$ cat src/rtl/serial_detect_pkg.sv
// Shared types and the Moore 10110 next-state function for the time-multiplexed detector.
package serial_detect_pkg;

  typedef enum logic [2:0] {
    S0 = 3'd0,
    S1 = 3'd1,
    S2 = 3'd2,
    S3 = 3'd3,
    S4 = 3'd4,
    S5 = 3'd5
  } det_state_t;

  // Overlapping detection: S5 continues as if "10" (on 0 -> S0) or "101" (on 1 -> S3).
  function automatic det_state_t det_next(det_state_t s, logic b);
    case (s)
      S0:      return b ? S1 : S0;
      S1:      return b ? S1 : S2;
      S2:      return b ? S3 : S0;
      S3:      return b ? S4 : S2;
      S4:      return b ? S1 : S5;
      S5:      return b ? S3 : S0;
      default: return S0;
    endcase
  endfunction

endpackage

$ cat src/rtl/rr_arbiter.sv
// Combinational round-robin arbiter: first request at or after ptr, wrapping upward.
module rr_arbiter #(
  parameter  int N  = 4,
  localparam int PW = $clog2(N)
) (
  input  logic [N-1:0]  req,
  input  logic [PW-1:0] ptr,
  output logic [N-1:0]  grant,
  output logic [PW-1:0] gidx
);

  logic          found;
  logic [PW-1:0] idx;

  always_comb begin
    grant = '0;
    gidx  = '0;
    found = 1'b0;
    idx   = '0;
    for (int o = 0; o < N; o++) begin
      idx = PW'((int'(ptr) + o) % N);
      if (!found && req[idx]) begin
        found      = 1'b1;
        grant[idx] = 1'b1;
        gidx       = idx;
      end
    end
  end

endmodule

$ cat src/rtl/serial_detect_arbiter.sv
// One shared 10110 detector serving N_CH serial channels, one granted bit per cycle.
module serial_detect_arbiter
  import serial_detect_pkg::*;
#(
  parameter  int N_CH  = 4,
  parameter  int CNT_W = 8,
  localparam int PW    = $clog2(N_CH)
) (
  input  logic                  clock,
  input  logic                  reset,
  input  logic [N_CH-1:0]       req,
  input  logic [N_CH-1:0]       j,
  input  logic [N_CH-1:0]       clr,
  output logic [N_CH-1:0]       grant,
  output logic [N_CH-1:0]       w,
  output logic                  hit_valid,
  output logic [PW-1:0]         hit_chan,
  output logic [N_CH*CNT_W-1:0] match_cnt
);

  logic [PW-1:0]                 rr_ptr_q, rr_ptr_d, gidx;
  logic [N_CH-1:0]               req_gated, hit_ch;
  det_state_t                    state_q [N_CH];
  det_state_t                    state_d [N_CH];
  det_state_t                    nxt;
  logic [N_CH-1:0][CNT_W-1:0]    cnt_q, cnt_d;
  logic                          hit_valid_q, hit_valid_d;
  logic [PW-1:0]                 hit_chan_q, hit_chan_d;

  // Gating req keeps grant low for the whole reset cycle, not just after the edge.
  assign req_gated = req & {N_CH{~reset}};

  rr_arbiter #(.N(N_CH)) u_arb (
    .req   (req_gated),
    .ptr   (rr_ptr_q),
    .grant (grant),
    .gidx  (gidx)
  );

  always_comb begin
    hit_ch = '0;
    nxt    = S0;
    for (int i = 0; i < N_CH; i++) begin
      state_d[i] = state_q[i];
      cnt_d[i]   = cnt_q[i];
      nxt        = det_next(state_q[i], j[i]);
      // clr wins over a same-cycle grant: the granted bit is simply dropped.
      if (clr[i]) begin
        state_d[i] = S0;
        cnt_d[i]   = '0;
      end else if (grant[i]) begin
        state_d[i] = nxt;
        if (nxt == S5) begin
          hit_ch[i] = 1'b1;
          if (cnt_q[i] != '1) cnt_d[i] = cnt_q[i] + 1'b1;
        end
      end
    end
  end

  always_comb begin
    rr_ptr_d = rr_ptr_q;
    if (|grant) rr_ptr_d = (gidx == PW'(N_CH - 1)) ? '0 : gidx + 1'b1;
    hit_valid_d = |hit_ch;
    hit_chan_d  = (|hit_ch) ? gidx : hit_chan_q;
  end

  always_ff @(posedge clock) begin
    if (reset) begin
      for (int i = 0; i < N_CH; i++) state_q[i] <= S0;
      cnt_q       <= '0;
      rr_ptr_q    <= '0;
      hit_valid_q <= 1'b0;
      hit_chan_q  <= '0;
    end else begin
      for (int i = 0; i < N_CH; i++) state_q[i] <= state_d[i];
      cnt_q       <= cnt_d;
      rr_ptr_q    <= rr_ptr_d;
      hit_valid_q <= hit_valid_d;
      hit_chan_q  <= hit_chan_d;
    end
  end

  always_comb begin
    for (int i = 0; i < N_CH; i++) w[i] = (state_q[i] == S5) && !reset;
  end

  assign hit_valid = hit_valid_q;
  assign hit_chan  = hit_chan_q;
  assign match_cnt = cnt_q;

endmodule

$ cat config.mk
export PLATFORM = asap7
export DESIGN_NAME = serial_detect_arbiter
export DESIGN_NICKNAME = d
export VERILOG_FILES = /design/src/rtl/serial_detect_pkg.sv /design/src/rtl/rr_arbiter.sv /design/src/rtl/serial_detect_arbiter.sv
export SDC_FILE = /design/constraint.sdc
export NUM_CORES = 1
export LEC_CHECK = 0
export BUFFER_PORTS_ARGS = -buffer_cell BUFx2_ASAP7_75t_R
export CORE_AREA = 1 1 10.4 9.7
export CORNER = TC
export CTS_CLUSTER_DIAMETER = 8
export DETAILED_ROUTE_END_ITERATION = 16
export DIE_AREA = 0 0 11.4 10.7
export GPL_TIMING_DRIVEN = 0
export HOLD_SLACK_MARGIN = 12.0
export PLACE_DENSITY = 0.79
export SLEW_MARGIN = 20
export SYNTH_ARGS = -nofsm -noshare
export SYNTH_HDL_FRONTEND = slang
export SYNTH_SLANG_ARGS = --single-unit
$ cat constraint.sdc
# times in ps, capacitances in fF
create_clock -name clock -period 820 [get_ports clock]
set_clock_uncertainty 20 [all_clocks]
set_input_delay 82 -clock clock [delete_from_list [all_inputs] [get_ports clock]]
set_output_delay 82 -clock clock [all_outputs]
set_load 1 [all_outputs]
======== Word level (Yosys, flattened, before mapping) ========
Memory sizes are Yosys's and may differ from the RTL's.
Cells that the tools add are included.
cells by class
  add/sub/neg operators ................... 8
  $mul .................................... 0
  div/mod/pow operators ................... 0
  magnitude comparators ................... 8
  equal/unequal tests ..................... 29
  shift-type cells ........................ 0
  muxes and demuxes ....................... 79
  bitwise operators ....................... 9
  reduce and logical (&&, ||, !) cells .... 33
operators with widths
  kind                                                        count
  2-to-1 mux 3 bit                                            20
  case mux 3 bit (5 select lines)                             4
  == test 3 bit, second input constant                        12
  adder 8 x 1 -> 8 bit, second input constant                 4
  != test 8 bit, second input constant                        4
  2-to-1 mux 1 bit                                            30
  2-to-1 mux 2 bit                                            13
  == test 3 x 2 -> 1 bit, second input constant               8
  2-to-1 mux 4 bit                                            4
  OR reduction 2 bit                                          8
  == test 3 x 1 -> 1 bit, second input constant               4
  logical NOT 3 bit                                           4
  less-than comparator 2 x 3 -> 1 bit, second input constant  4
  OR 4 bit                                                    3
  AND reduction 3 bit                                         4
  logical AND 1 bit                                           11
  binary-select mux 1 bit (select 2 bit)                      4
  demux 1 bit (select 2 bit)                                  4
  >= comparator 2 x 1 -> 1 bit, second input constant         4
  OR reduction 4 bit                                          2
  adder 2 x 1 -> 2 bit, second input constant                 2
  adder 2 bit, second input constant                          2
  AND 4 bit                                                   1
  logical NOT 1 bit                                           4
  other kinds (3)                                             6
word-level totals
  register bits after elaboration ......... 37
  latch bits .............................. 0
  bits in writable memories ............... 12
  memory bits (read-only) ................. 0
  input bits .............................. 14
  word-level logic and storage cells ...... 174
  memories ................................ 1
memories
  memory   words  width  rd ports  clocked after memory_dff  write ports  RTL line                     source
  state_q  4      3      4         0                         4            serial_detect_arbiter.sv:23  det_state_t state_q [N_CH];

======== Longest topological paths before layout ========
Gate-level depths: netlist of the first run.
  depth in word-level cells ............... 17
  gate-level depth with buffers ........... 11
  depth with buffers taken out ............ 9

======== Modules after synthesis ========
Synthesis of the first run repeated with hierarchy kept, for this count alone.
second synthesis, totals
  cell total of the unflattened synthesis .. 338
  area total of the unflattened synthesis .. 40.270 µm²
by module, submodules not included
  module                 instances  cells an instance  area each (µm²)  sequential area each (µm²)
  serial_detect_arbiter  1          306                36.814           14.288
  rr_arbiter             1          32                 3.455            0.000

======== Least setup slack after synthesis of the first run ========
Ideal clock, no wire load.
  path type ............................... input to register
  start ................................... input port reset
  end ..................................... register cnt_q (netlist bit match_cnt[26])
  arrival time ............................ 367.1 ps
  data required time ...................... 779.8 ps
  slack ................................... 412.7 ps
  stages .................................. 10
  cells stage by stage .................... BUFx3 > INVx1 > AND2x2 > AO22x2 > OR4x1 > OA211x2 > BUFx6f > OR5x1 > NAND2x1 > AND3x2
on the way
  word-level cells in the longest chain between the ends .. 15
  elaborated cells on any way between the ends .. 28
  those cells by class .................... mux: 15; bitwise: 5; reduce/logical: 8
RTL lines
  item                                    RTL line                     source
  start, declared                         serial_detect_arbiter.sv:10  input logic reset,
  inverter 1 bit                          serial_detect_arbiter.sv:31  assign req_gated = req & {N_CH{~reset}};
  AND 4 bit                               serial_detect_arbiter.sv:31
  binary-select mux 1 bit (select 2 bit)  rr_arbiter.sv:22             if (!found && req[idx]) begin
  2-to-1 mux 1 bit (implied by the code)  rr_arbiter.sv:22
  2-to-1 mux 1 bit                        rr_arbiter.sv:22
  logical NOT 1 bit                       rr_arbiter.sv:22
  logical AND 1 bit                       rr_arbiter.sv:22
  2-to-1 mux 1 bit                        rr_arbiter.sv:22
  logical NOT 1 bit                       rr_arbiter.sv:22
  logical AND 1 bit                       rr_arbiter.sv:22
  2-to-1 mux 1 bit                        rr_arbiter.sv:22
  logical NOT 1 bit                       rr_arbiter.sv:22
  logical AND 1 bit                       rr_arbiter.sv:22
  2-to-1 mux 4 bit                        rr_arbiter.sv:22
  AND reduction 3 bit (no line)           --
  end signal, assigned                    serial_detect_arbiter.sv:77  cnt_q <= cnt_d;
  end, declared                           serial_detect_arbiter.sv:26  logic [N_CH-1:0][CNT_W-1:0] cnt_q, cnt_d;
Parallel ways exist; a longest one is shown, timed or not. The select of a mux whose other input is x is not followed.
A chain may end at the register's enable or synchronous reset.

======== Worst setup path after layout of the first run ========
  start ................................... register rr_ptr_q[0]
  end ..................................... output port grant[1]
on the way
  word-level cells in the longest chain between the ends .. 12
  elaborated cells on any way between the ends .. 47
  those cells by class .................... add/sub: 3; order compare: 8; mux: 23; bitwise: 3; reduce/logical: 10
RTL lines
  item                                                                                          RTL line                     source
  start, declared                                                                               serial_detect_arbiter.sv:21  logic [PW-1:0] rr_ptr_q, rr_ptr_d, gidx;
  start signal, assigned                                                                        serial_detect_arbiter.sv:78  rr_ptr_q <= rr_ptr_d;
  parallel branches: the longest is 11 deep, another holds less-than comparator 2 x 3 -> 1 bit  --
  2-to-1 mux 4 bit (*)                                                                          rr_arbiter.sv:22
  end, declared                                                                                 serial_detect_arbiter.sv:14  output logic [N_CH-1:0] grant,
Mark *: on every way between the ends. The select of a mux whose other input is x is not followed.

==> results of run 1 <==
==> power by group <==
part	switching, uW	leakage [uW]	internal [uW]
Combinational	45.0	0.0382	36.4
Sequential	2.35	0.0107	73.3
Clock	25.1	0.000867	12.9
Total	72.4	0.0498	123
==> critical path: cells and delay by family (launching register included) <==
family	cells	cell delay, ps
buf+inv	4	100
simple gates	2	52
compound gates	3	113
flops	1	63
==> Yosys cell counts (4+ instances only) <==
cell / number / area [sq um]
NAND2x1: 20 / 1.75
AND4x1: 6 / 0.612
OR3x1: 23 / 2.01
XNOR2x2: 8 / 1.28
AOI22x1: 4 / 0.583
AND3x1: 29 / 2.54
OA21x2: 20 / 2.04
OA211x2: 11 / 1.28
AO21x1: 27 / 2.36
INVx1: 72 / 3.15
OAI21x1: 8 / 0.933
AND5x1: 6 / 0.700
DFFHQNx1: 49 / 14.3
OR4x1: 15 / 1.53
NOR2x1: 15 / 1.31
OR2x2: 7 / 0.612
AND2x2: 21 / 1.84
OA31x2: 4 / 0.875
BUFx2: 7 / 0.510
AOI21x1: 13 / 1.52
BUFx6f: 4 / 0.583
==> layer usage <==
| layer | share of wire [%] | wire length (um) |
|---|---|---|
| M7 | 0 | 0 |
| M6 | 0 | 0 |
| M5 | 4.8 | 42 |
| M4 | 6.9 | 60 |
| M3 | 48 | 416 |
| M2 | 40 | 347 |
==> final cells by class <==
cell class / instances / area (sq um)
Tap cell: 62 / 1.81
Inverter: 74 / 3.31
Timing Repair Buffer: 55 / 4.01
Clock inverter: 2 / 0.394
Sequential cell: 49 / 14.3
Clock buffer: 6 / 0.569
Fill cell: 440 / 25.3
Buffer: 14 / 1.37
Multi-Input combinational cell: 260 / 27.1
==> through the flow <==
step	hold slack [ps]	utilization (%)	instance area (sq um)
finish	28.0	67.6	52.9
global route	26.5	67.6	52.9
CTS	27.5	67.6	52.9
detailed placement	34.1	66.4	51.9
global placement	32.5	66.4	51.9
floorplan	31.4	-	46.1
==> sequential cells by signal (all words and copies together) (netlist names) <==
register and count:
hit_chan 2, hit_valid 1, match_cnt 32, rr_ptr_q 2
state_q 12
==> cell families after synthesis <==
kind of cell	count (synthesis)
simple gates	152
compound gates	99
buf+inv	88
flops	49
xor+xnor	9
==> worst max path at each step <==
stage          slack (ps)  cells past startpoint             to   startpoint
6_report              328                      9       grant[1]  rr_ptr_q[0]
5_1_grt               314                      9       grant[1]  rr_ptr_q[0]
4_1_cts               332                      9       grant[1]  rr_ptr_q[0]
3_5_place_dp          381                      9       grant[1]       req[1]
3_3_place_gp          382                      9       grant[1]       req[1]
2_1_floorplan         413                     10  match_cnt[26]        reset
==> flow_summary_export.csv, run 1 <==
group,metric,value,unit
clocking,cts_sinks,49,
timing,report.final.hold_viol_count,0,
power_and_ir_drop,powerDensity,3690,nW/um^2
timing,setup_viol,0,
placed_design,place.detailed.hpwl,663,um
layout,diodes,0,
logic_synthesis,synth_fa_ha_area_share,0,%
worst_hold_path,min_path_cells,3,
layout,syn2layout_area_growth,14.7,%
worst_setup_path,endpoint_kind,"output port",
grt,grt_pass1_vias,3282,
logic_synthesis,synth_area_per_cell,0.116,sq um
worst_setup_path,reg2reg_slack,406,ps
worst_setup_path,rr_startpoint,"rr_ptr_q[1]",
grt,grt-busiest-layer,"M2",
status,status,"finished, final reports clean",
logic_synthesis,ys.warnings.count,1,
grt,grtUsagem3,16.9,%
layout,fin_nets,473,
grt,gr-total-overflow,0,
worst_setup_path,crit_chain,"BUFx6f, BUFx6f, OR3x1, OA211x2, AOI21x1, AO221x2, NAND2x1, INVx1, BUFx2",
logic_synthesis,synth_comb_area_leader,"simple AND/OR/NAND/NOR gates",
detailed_routing,vias,3655,
logic_synthesis,async_flop_share,0,%
placed_design,port_buffers,55,
die,ioPinCount,57,
die,design.core.area,78.2,sq um
timing,min_period,492,ps
placed_design,place_congestion,0.523,
timing,fmax,2030,MHz
clocking,cts_resized,0,
power_and_ir_drop,ir_worst_vdd,1.17,mV
logic_synthesis,synth_compound_area_share,24.8,%
grt,grt_max_degree,17,
clocking,cts_setup_buffers,0,
detailed_routing,drt.antenna.violating_nets,0,
layout,final_cells,522,
grt,use_m4,1.58,%
clocking,clk_latency,60,ps
layout,mostFrequentLayoutCells,"INVx1, BUFx2, DFFHQNx1, AND3x1, AO21x1",
worst_setup_path,worstRegToRegCells,9,
logic_synthesis,synth.distinct_cells,41,
logic_synthesis,synthCells,397,
power_and_ir_drop,p_total,195,uW
logic_synthesis,synth-simple-area-share,30.9,%
die,die_x,11.4,um
timing,grt_setup_unrepaired,"false",
worst_setup_path,reg2reg_to,"match_cnt[26]",
worst_setup_path,cp.arrival,390,ps
die,fp.dieH,10.7,um
detailed_routing,via_per_inst,7.00,
logic_synthesis,ys_seq_area_share,31.0,%
logic_synthesis,synth_nets,411,
clocking,root_buffer,"BUFx2",
detailed_routing,wire_per_inst,1.66,um
job,drv_cap,0,
grt,use_m2,19.8,%
worst_setup_path,crit_required,718,ps
timing,fin_crit_sh,60.0,%
timing,slew_headroom,72.2,%
timing,slew_violations,0,
die,initial_core_util,58.9,%
timing,postLayoutSetupSlackWorst,328,ps
logic_synthesis,synth_area,46.1,sq um
logic_synthesis,ys_seq_elements,49,
detailed_routing,dr.first_iter.drc_count,92,
clocking,clk_pin_slew,46,ps
placed_design,place_inst,514,
clocking,cts_made_buffers,5,
worst_setup_path,start_kind,"flop",
clocking,tritoncts,"done",
clocking,htree_levels,2,
grt,grt.total_usage,8.55,%
timing,tightestPinTransition,88.8,ps
worst_setup_path,critPathMaxFanout,10,
worst_setup_path,cp_common_cell,"BUFx6f",
worst_setup_path,crit_type,"flop to output port",
power_and_ir_drop,power_leakage,0.0498,uW
logic_synthesis,synth_xor_area_share,3.16,%
worst_setup_path,critPathMaxStageDelay,63,ps
placed_design,place_ws,381,ps
layout,drive_gt1_share,35.0,%
detailed_routing,drc,0,
clocking,cts_buffer_depth,2,
logic_synthesis,synthFlopType,"DFFHQNx1",
timing,final.setup.tns,0,ps
worst_hold_path,whs_endpoint,"hit_valid",
detailed_routing,wl,866,um
grt,grt_pass1_wl,1410,um
detailed_routing,drt-pass1-iter-count,4,
layout,layout_commonest_cell,"INVx1",
die,dieArea,122,sq um
worst_hold_path,hold_path.class,"input port to flop",
worst_hold_path,worstHoldStart,"clr[2]",
die,fp-row-count,31,
worst_setup_path,slowest_stage,"DFFHQNx1",
clocking,cts_hold_buf,0,
(Power assumes the default switching activity.)
==> run 2, diff against run 1 <==
--- a/config.mk
+++ b/config.mk
@@ -6,14 +6,14 @@
 export NUM_CORES = 1
 export LEC_CHECK = 0
 export BUFFER_PORTS_ARGS = -buffer_cell BUFx2_ASAP7_75t_R
-export CORE_AREA = 1 1 10.4 9.7
+export CORE_AREA = 1 1 11.1 10.3
 export CORNER = TC
 export CTS_CLUSTER_DIAMETER = 8
 export DETAILED_ROUTE_END_ITERATION = 16
-export DIE_AREA = 0 0 11.4 10.7
+export DIE_AREA = 0 0 12.1 11.3
 export GPL_TIMING_DRIVEN = 0
 export HOLD_SLACK_MARGIN = 12.0
-export PLACE_DENSITY = 0.79
+export PLACE_DENSITY = 0.73
 export SLEW_MARGIN = 20
 export SYNTH_ARGS = -nofsm -noshare
 export SYNTH_HDL_FRONTEND = slang
==> constraint.sdc (replaced) <==
# times in ps, capacitances in fF
create_clock -name clock -period 410 [get_ports clock]
set_clock_uncertainty 20 [all_clocks]
set_input_delay 41 -clock clock [delete_from_list [all_inputs] [get_ports clock]]
set_output_delay 41 -clock clock [all_outputs]
set_load 1 [all_outputs]
==> flow_summary_export.csv, run 2 (synthesis gave the netlist of run 1 again) <==
group,metric,value,unit
die,fp.dieH,11.3,um
clocking,htree_levels,2,
layout,final_area,55.9,sq um
clocking,clk_pin_slew,42,ps
layout,largest_register_ffs,32,
clocking,cts_buffer_depth,2,
status,violations,"setup timing",
power_and_ir_drop,power_leakage,0.0550,uW
grt,grt_pass1_wl,1520,um
worst_setup_path,crit_chain,"BUFx6f, BUFx6f, XNOR2x2, INVx1, OR4x1, AO221x1, OA211x2, INVx2, BUFx3",
timing,grt_setup_unrepaired,"true",
worst_setup_path,crit_type,"flop to output port",
power_and_ir_drop,powerDensity,7470,nW/um^2
die,design.core.area,92.2,sq um
timing,setup_viol,8,
die,dieArea,137,sq um
layout,fin_nets,505,
power_and_ir_drop,ir_worst_vdd,2.17,mV
worst_hold_path,hold_path.class,"input port to flop",
worst_hold_path,min_path_cells,4,
worst_setup_path,path_buf_inv,5,
timing,min_period,417,ps
timing,slew_headroom,80.5,%
worst_setup_path,endpoint_kind,"output port",
layout,syn2layout_area_growth,21.4,%
die,initial_core_util,50.0,%
worst_setup_path,reg2reg_to,"match_cnt[12]",
layout,diodes,0,
job,drv_cap,0,
detailed_routing,wl,922,um
timing,postLayoutSetupSlackWorst,-6.85,ps
worst_hold_path,whs_endpoint,"state_q[0][1]",
detailed_routing,wire_per_inst,1.65,um
layout,layout_commonest_cell,"BUFx2",
timing,fmax,2400,MHz
worst_setup_path,critPathMaxFanout,3,
layout,final_core_util,60.7,%
grt,grt_max_degree,14,
worst_setup_path,start_kind,"flop",
die,fp-row-count,34,
grt,grt_pass1_vias,3577,
timing,slew_violations,0,
layout,drive_gt1_share,40.2,%
timing,report.final.hold_viol_count,0,
detailed_routing,vias,3811,
placed_design,place_congestion,0.538,
worst_setup_path,reg2reg_slack,-4,ps
worst_setup_path,crit_family,"buffers and inverters",
detailed_routing,drc,0,
worst_setup_path,crit_required,349,ps
status,status,"finished, violations left",
grt,grt.total_usage,8.20,%
placed_design,port_buffers,55,
clocking,cts_made_buffers,5,
placed_design,placed_cell_area,52.1,sq um
placed_design,place_inst,520,
worst_setup_path,rr_startpoint,"rr_ptr_q[0]",
timing,fin_crit_sh,102,%
detailed_routing,dr.first_iter.drc_count,116,
clocking,tritoncts,"done",
worst_hold_path,worstHoldStart,"clr[0]",
worst_setup_path,slowest_stage,"DFFHQNx1",
worst_setup_path,critPathMaxStageDelay,67,ps
clocking,clk_latency,56,ps
die,die_x,12.1,um
placed_design,place.detailed.hpwl,675,um
layout,mostFrequentLayoutCells,"BUFx2, INVx1, DFFHQNx1, AND3x1, AO21x1",
grt,gr-total-overflow,0,
detailed_routing,via_per_inst,6.83,
timing,tightestPinTransition,62.3,ps
worst_setup_path,cp.arrival,356,ps
die,ioPinCount,57,
detailed_routing,drt-pass1-iter-count,4,
clocking,root_buffer,"BUFx2",
clocking,cts_sinks,49,
layout,final_cells,558,
detailed_routing,drt.antenna.violating_nets,0,
worst_setup_path,cp_common_cell,"BUFx6f",
worst_setup_path,worstRegToRegCells,12,
==> run 2: changes by cell type in the layout (fill, tap and decap cells not counted), moves of 2 or more <==
cell / before / now
BUFx2: 67 / 75
BUFx6f: 4 / 8
INVx2: 1 / 3
BUFx3: 2 / 22
INVx1: 72 / 69
==> run 2: cell type report <==
cell class,instances,area [sq um]
multi-input cells,260,27.4
plain buffers,13,1.28
inverters,74,3.37
repair buffers,88,7.01
clock buffers,6,0.569
fillers,519,36.3
flip-flops and latches,49,14.3
well taps,68,1.98
==> run 2: worst max-delay path by stage <==
stage	start	end	slack, ps	depth (start not counted)
after floorplan	rr_ptr_q[1]	match_cnt[26]	17	9
after global placement	rr_ptr_q[0]	match_cnt[6]	2	10
after detailed placement	rr_ptr_q[0]	match_cnt[6]	2	10
after CTS	rr_ptr_q[0]	grant[3]	-7	9
after global routing	rr_ptr_q[0]	grant[3]	-16	9
final	rr_ptr_q[0]	grant[3]	-7	9
==> run 2: per-layer routing <==
| layer | vias to the layer above | routed length, um | global-route usage (%) |
|---|---|---|---|
| M1 | 1543 | - | - |
| M2 | 1991 | 357 | 18.7 |
| M3 | 233 | 450 | 16.8 |
| M4 | 44 | 77 | 2.00 |
| M5 | 0 | 36 | 2.27 |
| M6 | 0 | 0 | 0 |
| M7 | - | 0 | 0 |
==> run 2: tightest hold or removal path, cell delays in order <==
cell and delay [ps]:
BUFx2 13, BUFx2 18, NOR2x1 19, OA21x2 22
==> run 2: repair_timing <==
item / CTS / global route
setup endpoints to repair: 6 / 19
setup buffers: 18 / 4
hold endpoints to repair: 18 / 0
hold buffers: 10 / 0
pin swaps: 9 / 12
gates cloned: 1 / 0
resized for setup: 13 / 2
==> run 2: per-stage QoR <==
step                      power [uW]  hold WS (ps)  TNS [ps]  worst slack [ps]
after floorplan                  295          31.4         0              17.5
after global placement           318          33.4         0              2.03
after detailed placement         320          33.1         0              1.92
after CTS                        415          15.2     -30.9             -7.07
after global routing             432          16.7      -126             -15.8
final                            418          17.1     -24.5             -6.85
==> run 2: where the power goes <==
| group | switching, uW | internal, uW | total, uW |
|---|---|---|---|
| Sequential | 4.81 | 147 | 151 |
| Clock | 43.1 | 22.8 | 66.0 |
| Combinational | 101 | 99.1 | 200 |
==> run 3, diff against run 2 <==
--- a/config.mk
+++ b/config.mk
@@ -6,15 +6,17 @@
 export NUM_CORES = 1
 export LEC_CHECK = 0
 export BUFFER_PORTS_ARGS = -buffer_cell BUFx2_ASAP7_75t_R
-export CORE_AREA = 1 1 11.1 10.3
+export CORE_AREA = 1 1 9.8 9.1
 export CORNER = TC
 export CTS_CLUSTER_DIAMETER = 8
 export DETAILED_ROUTE_END_ITERATION = 16
-export DIE_AREA = 0 0 12.1 11.3
+export DIE_AREA = 0 0 10.8 10.1
 export GPL_TIMING_DRIVEN = 0
 export HOLD_SLACK_MARGIN = 12.0
-export PLACE_DENSITY = 0.73
+export PLACE_DENSITY = 0.8
 export SLEW_MARGIN = 20
 export SYNTH_ARGS = -nofsm -noshare
 export SYNTH_HDL_FRONTEND = slang
+export SYNTH_HIERARCHICAL = 1
+export SYNTH_MINIMUM_KEEP_SIZE = 0
 export SYNTH_SLANG_ARGS = --single-unit
==> constraint.sdc (replaced) <==
# times in ps, capacitances in fF
create_clock -name clock -period 530 [get_ports clock]
set_clock_uncertainty 20 [all_clocks]
set_input_delay 53 -clock clock [delete_from_list [all_inputs] [get_ports clock]]
set_output_delay 53 -clock clock [all_outputs]
set_load 1 [all_outputs]
==> flow_summary_export.csv, run 3 <==
group,metric,value,unit
detailed_routing,drt.antenna.violating_nets,0,
worst_hold_path,whs_endpoint,"state_q[3][0]",
timing,fin_crit_sh,79.8,%
timing,tightestPinTransition,59.1,ps
placed_design,place_inst,451,
die,initial_core_util,58.8,%
timing,postLayoutSetupSlackWorst,107,ps
placed_design,placed_cell_area,46.0,sq um
grt,grt.total_usage,8.11,%
layout,fin_nets,416,
logic_synthesis,synth_xor_area_share,4.92,%
clocking,clk_latency,58,ps
layout,drive_gt1_share,36.0,%
logic_synthesis,synth_nets,352,
grt,grtUsagem3,15.5,%
clocking,cts_resized,0,
worst_setup_path,endpoint_kind,"flop",
worst_setup_path,cp.arrival,445,ps
logic_synthesis,synthCells,338,
clocking,cts_made_buffers,5,
logic_synthesis,synth_area,40.3,sq um
layout,final_area,46.9,sq um
worst_setup_path,reg2reg_to,"match_cnt[22]",
logic_synthesis,yosysMostFrequentCell,"INVx1",
logic_synthesis,ys_seq_area_share,35.5,%
layout,largest_register_ffs,32,
logic_synthesis,synth.distinct_cells,34,
logic_synthesis,synthFlopType,"DFFHQNx1",
clocking,tritoncts,"done",
clocking,cts_sinks,49,
grt,gr-total-overflow,0,
worst_setup_path,crit_required,552,ps
worst_hold_path,worstHoldStart,"clr[3]",
die,design.core.area,68.5,sq um
worst_setup_path,start_kind,"input port",
detailed_routing,wire_per_inst,1.51,um
timing,final.setup.tns,0,ps
die,dieArea,109,sq um
detailed_routing,vias,3067,
layout,multi_input_area,21.7,sq um
clocking,htree_levels,2,
detailed_routing,wl,697,um
logic_synthesis,synth_area_per_cell,0.119,sq um
detailed_routing,drt-pass1-iter-count,3,
status,status,"finished, final reports clean",
timing,slew_violations,0,
timing,fmax,2360,MHz
placed_design,place_ws,60.9,ps
timing,setup_viol,0,
layout,layout_commonest_cell,"BUFx2",
worst_setup_path,crit_type,"input port to flop",
die,fp.dieH,10.1,um
grt,grt_max_degree,15,
power_and_ir_drop,power_leakage,0.0457,uW
logic_synthesis,ys_seq_elements,49,
power_and_ir_drop,powerDensity,4240,nW/um^2
timing,grt_setup_unrepaired,"false",
logic_synthesis,synth-simple-area-share,30.7,%
power_and_ir_drop,ir_worst_vdd,1.62,mV
die,ioPinCount,57,
logic_synthesis,ys.warnings.count,33,
worst_setup_path,critPathMaxFanout,10,
clocking,root_buffer,"BUFx2",
timing,report.final.hold_viol_count,0,
timing,slew_headroom,81.5,%
logic_synthesis,synth_commonest_cells,"INVx1, DFFHQNx1, AND2x2",
grt,use_m2,18.4,%
worst_hold_path,hold_path.class,"input port to flop",
logic_synthesis,async_flop_share,0,%
timing,min_period,423,ps
grt,use_m4,2.63,%
logic_synthesis,synth_fa_ha_area_share,0,%
worst_setup_path,worstRegToRegCells,11,
die,fp-row-count,29,
clocking,clk_pin_slew,43,ps
layout,syn2layout_area_growth,16.5,%
logic_synthesis,synth_comb_area_leader,"simple AND/OR/NAND/NOR gates",
grt,grt_pass1_vias,2834,
layout,final_cells,461,
layout,diodes,0,
layout,mostFrequentLayoutCells,"BUFx2, INVx1, DFFHQNx1, AND2x2, AND3x1",
worst_setup_path,rr_startpoint,"rr_ptr_q[0]",
logic_synthesis,yosys.area.top_type,"DFFHQNx1",
die,die_x,10.8,um
clocking,cts_buffer_depth,2,
job,drv_cap,0,
layout,seq_area,14.3,sq um
power_and_ir_drop,p_total,199,uW
detailed_routing,dr.first_iter.drc_count,45,
grt,grt_pass1_wl,1160,um
layout,fill_cells,399,
detailed_routing,via_per_inst,6.65,
logic_synthesis,synth_area_leaders,"DFFHQNx1, INVx1, AND2x2",
placed_design,place_congestion,0.520,
grt,grt-busiest-layer,"M2",
worst_setup_path,reg2reg_slack,137,ps
worst_hold_path,min_path_cells,3,
logic_synthesis,synth_compound_area_share,18.2,%
placed_design,port_buffers,55,
detailed_routing,drc,0,
placed_design,place.detailed.hpwl,542,um
logic_synthesis,yosysTopAreaCellShare,35.5,%
-- run 3: cell families (layout without fill, tap and decap cells) --
group | after synthesis | after routing
XOR/XNOR | 12 | 12
AO/OA/AOI/OAI | 67 | 67
buffers and inverters | 78 | 143
flip-flops | 49 | 49
AND/OR/NAND/NOR | 132 | 132
-- run 3: routing by layer --
metal  routed length, um  part of all wire (%)  up-vias
M6                     0                     0        0
M7                     0                     0        -
M2                   276                    40     1593
M4                    59                   8.5       42
M5                    29                   4.2        0
M3                   332                    48      157
M1                     -                     -     1275
-- run 3: worst max-delay path, stage by stage --
cell     delay (ps)
BUFx2            13
BUFx2            36
INVx1            34
AND2x2           32
BUFx6f           22
OA22x2           29
OAI22x1          12
AND2x2           32
INVx1            18
OR5x1            40
BUFx3            27
OR4x1            50
NAND2x1          15
AND3x2           29
-- run 3: stage by stage --
stage	hold WS [ps]	utilization, %
after floorplan	45.4	-
after global placement	47.8	67.1
after detailed placement	48.1	67.1
after CTS	14.2	68.5
after global routing	12.5	68.5
final	15.1	68.5
-- run 3: power breakdown --
group / leakage, uW / switching [uW] / total (uW) / internal (uW)
sequential: 0.0107 / 0.704 / 111 / 110
clock: 0.000921 / 34.3 / 58.6 / 24.4
combinational: 0.0340 / 15.9 / 29.7 / 13.8
-- run 3: worst max path at each step --
stage                from             to  slack [ps]  cells after the start
finish              reset  match_cnt[22]         107                     14
detailed placement  reset  match_cnt[22]          61                     13
global route        reset  match_cnt[22]          98                     14
CTS                 reset  match_cnt[22]         109                     14
floorplan           reset  match_cnt[22]          91                     13
global placement    reset  match_cnt[22]          62                     13
-- run 3: layout make-up --
type                            instances  share of cell area, %
Clock buffer                            8                   1.71
Buffer                                 12                   2.83
Tap cell                               58                   3.60
Inverter                               66                   6.34
Multi-Input combinational cell        211                   46.2
Timing Repair Buffer                   57                   8.86
Sequential cell                        49                   30.5
-- run 3: repair_timing --
| item | in CTS | in global routing |
|---|---|---|
| endpoints found under the hold margin | 1 | 0 |
| endpoints found under the setup margin | 0 | 0 |
| hold buffers | 2 | 0 |
| setup buffers | 0 | 0 |
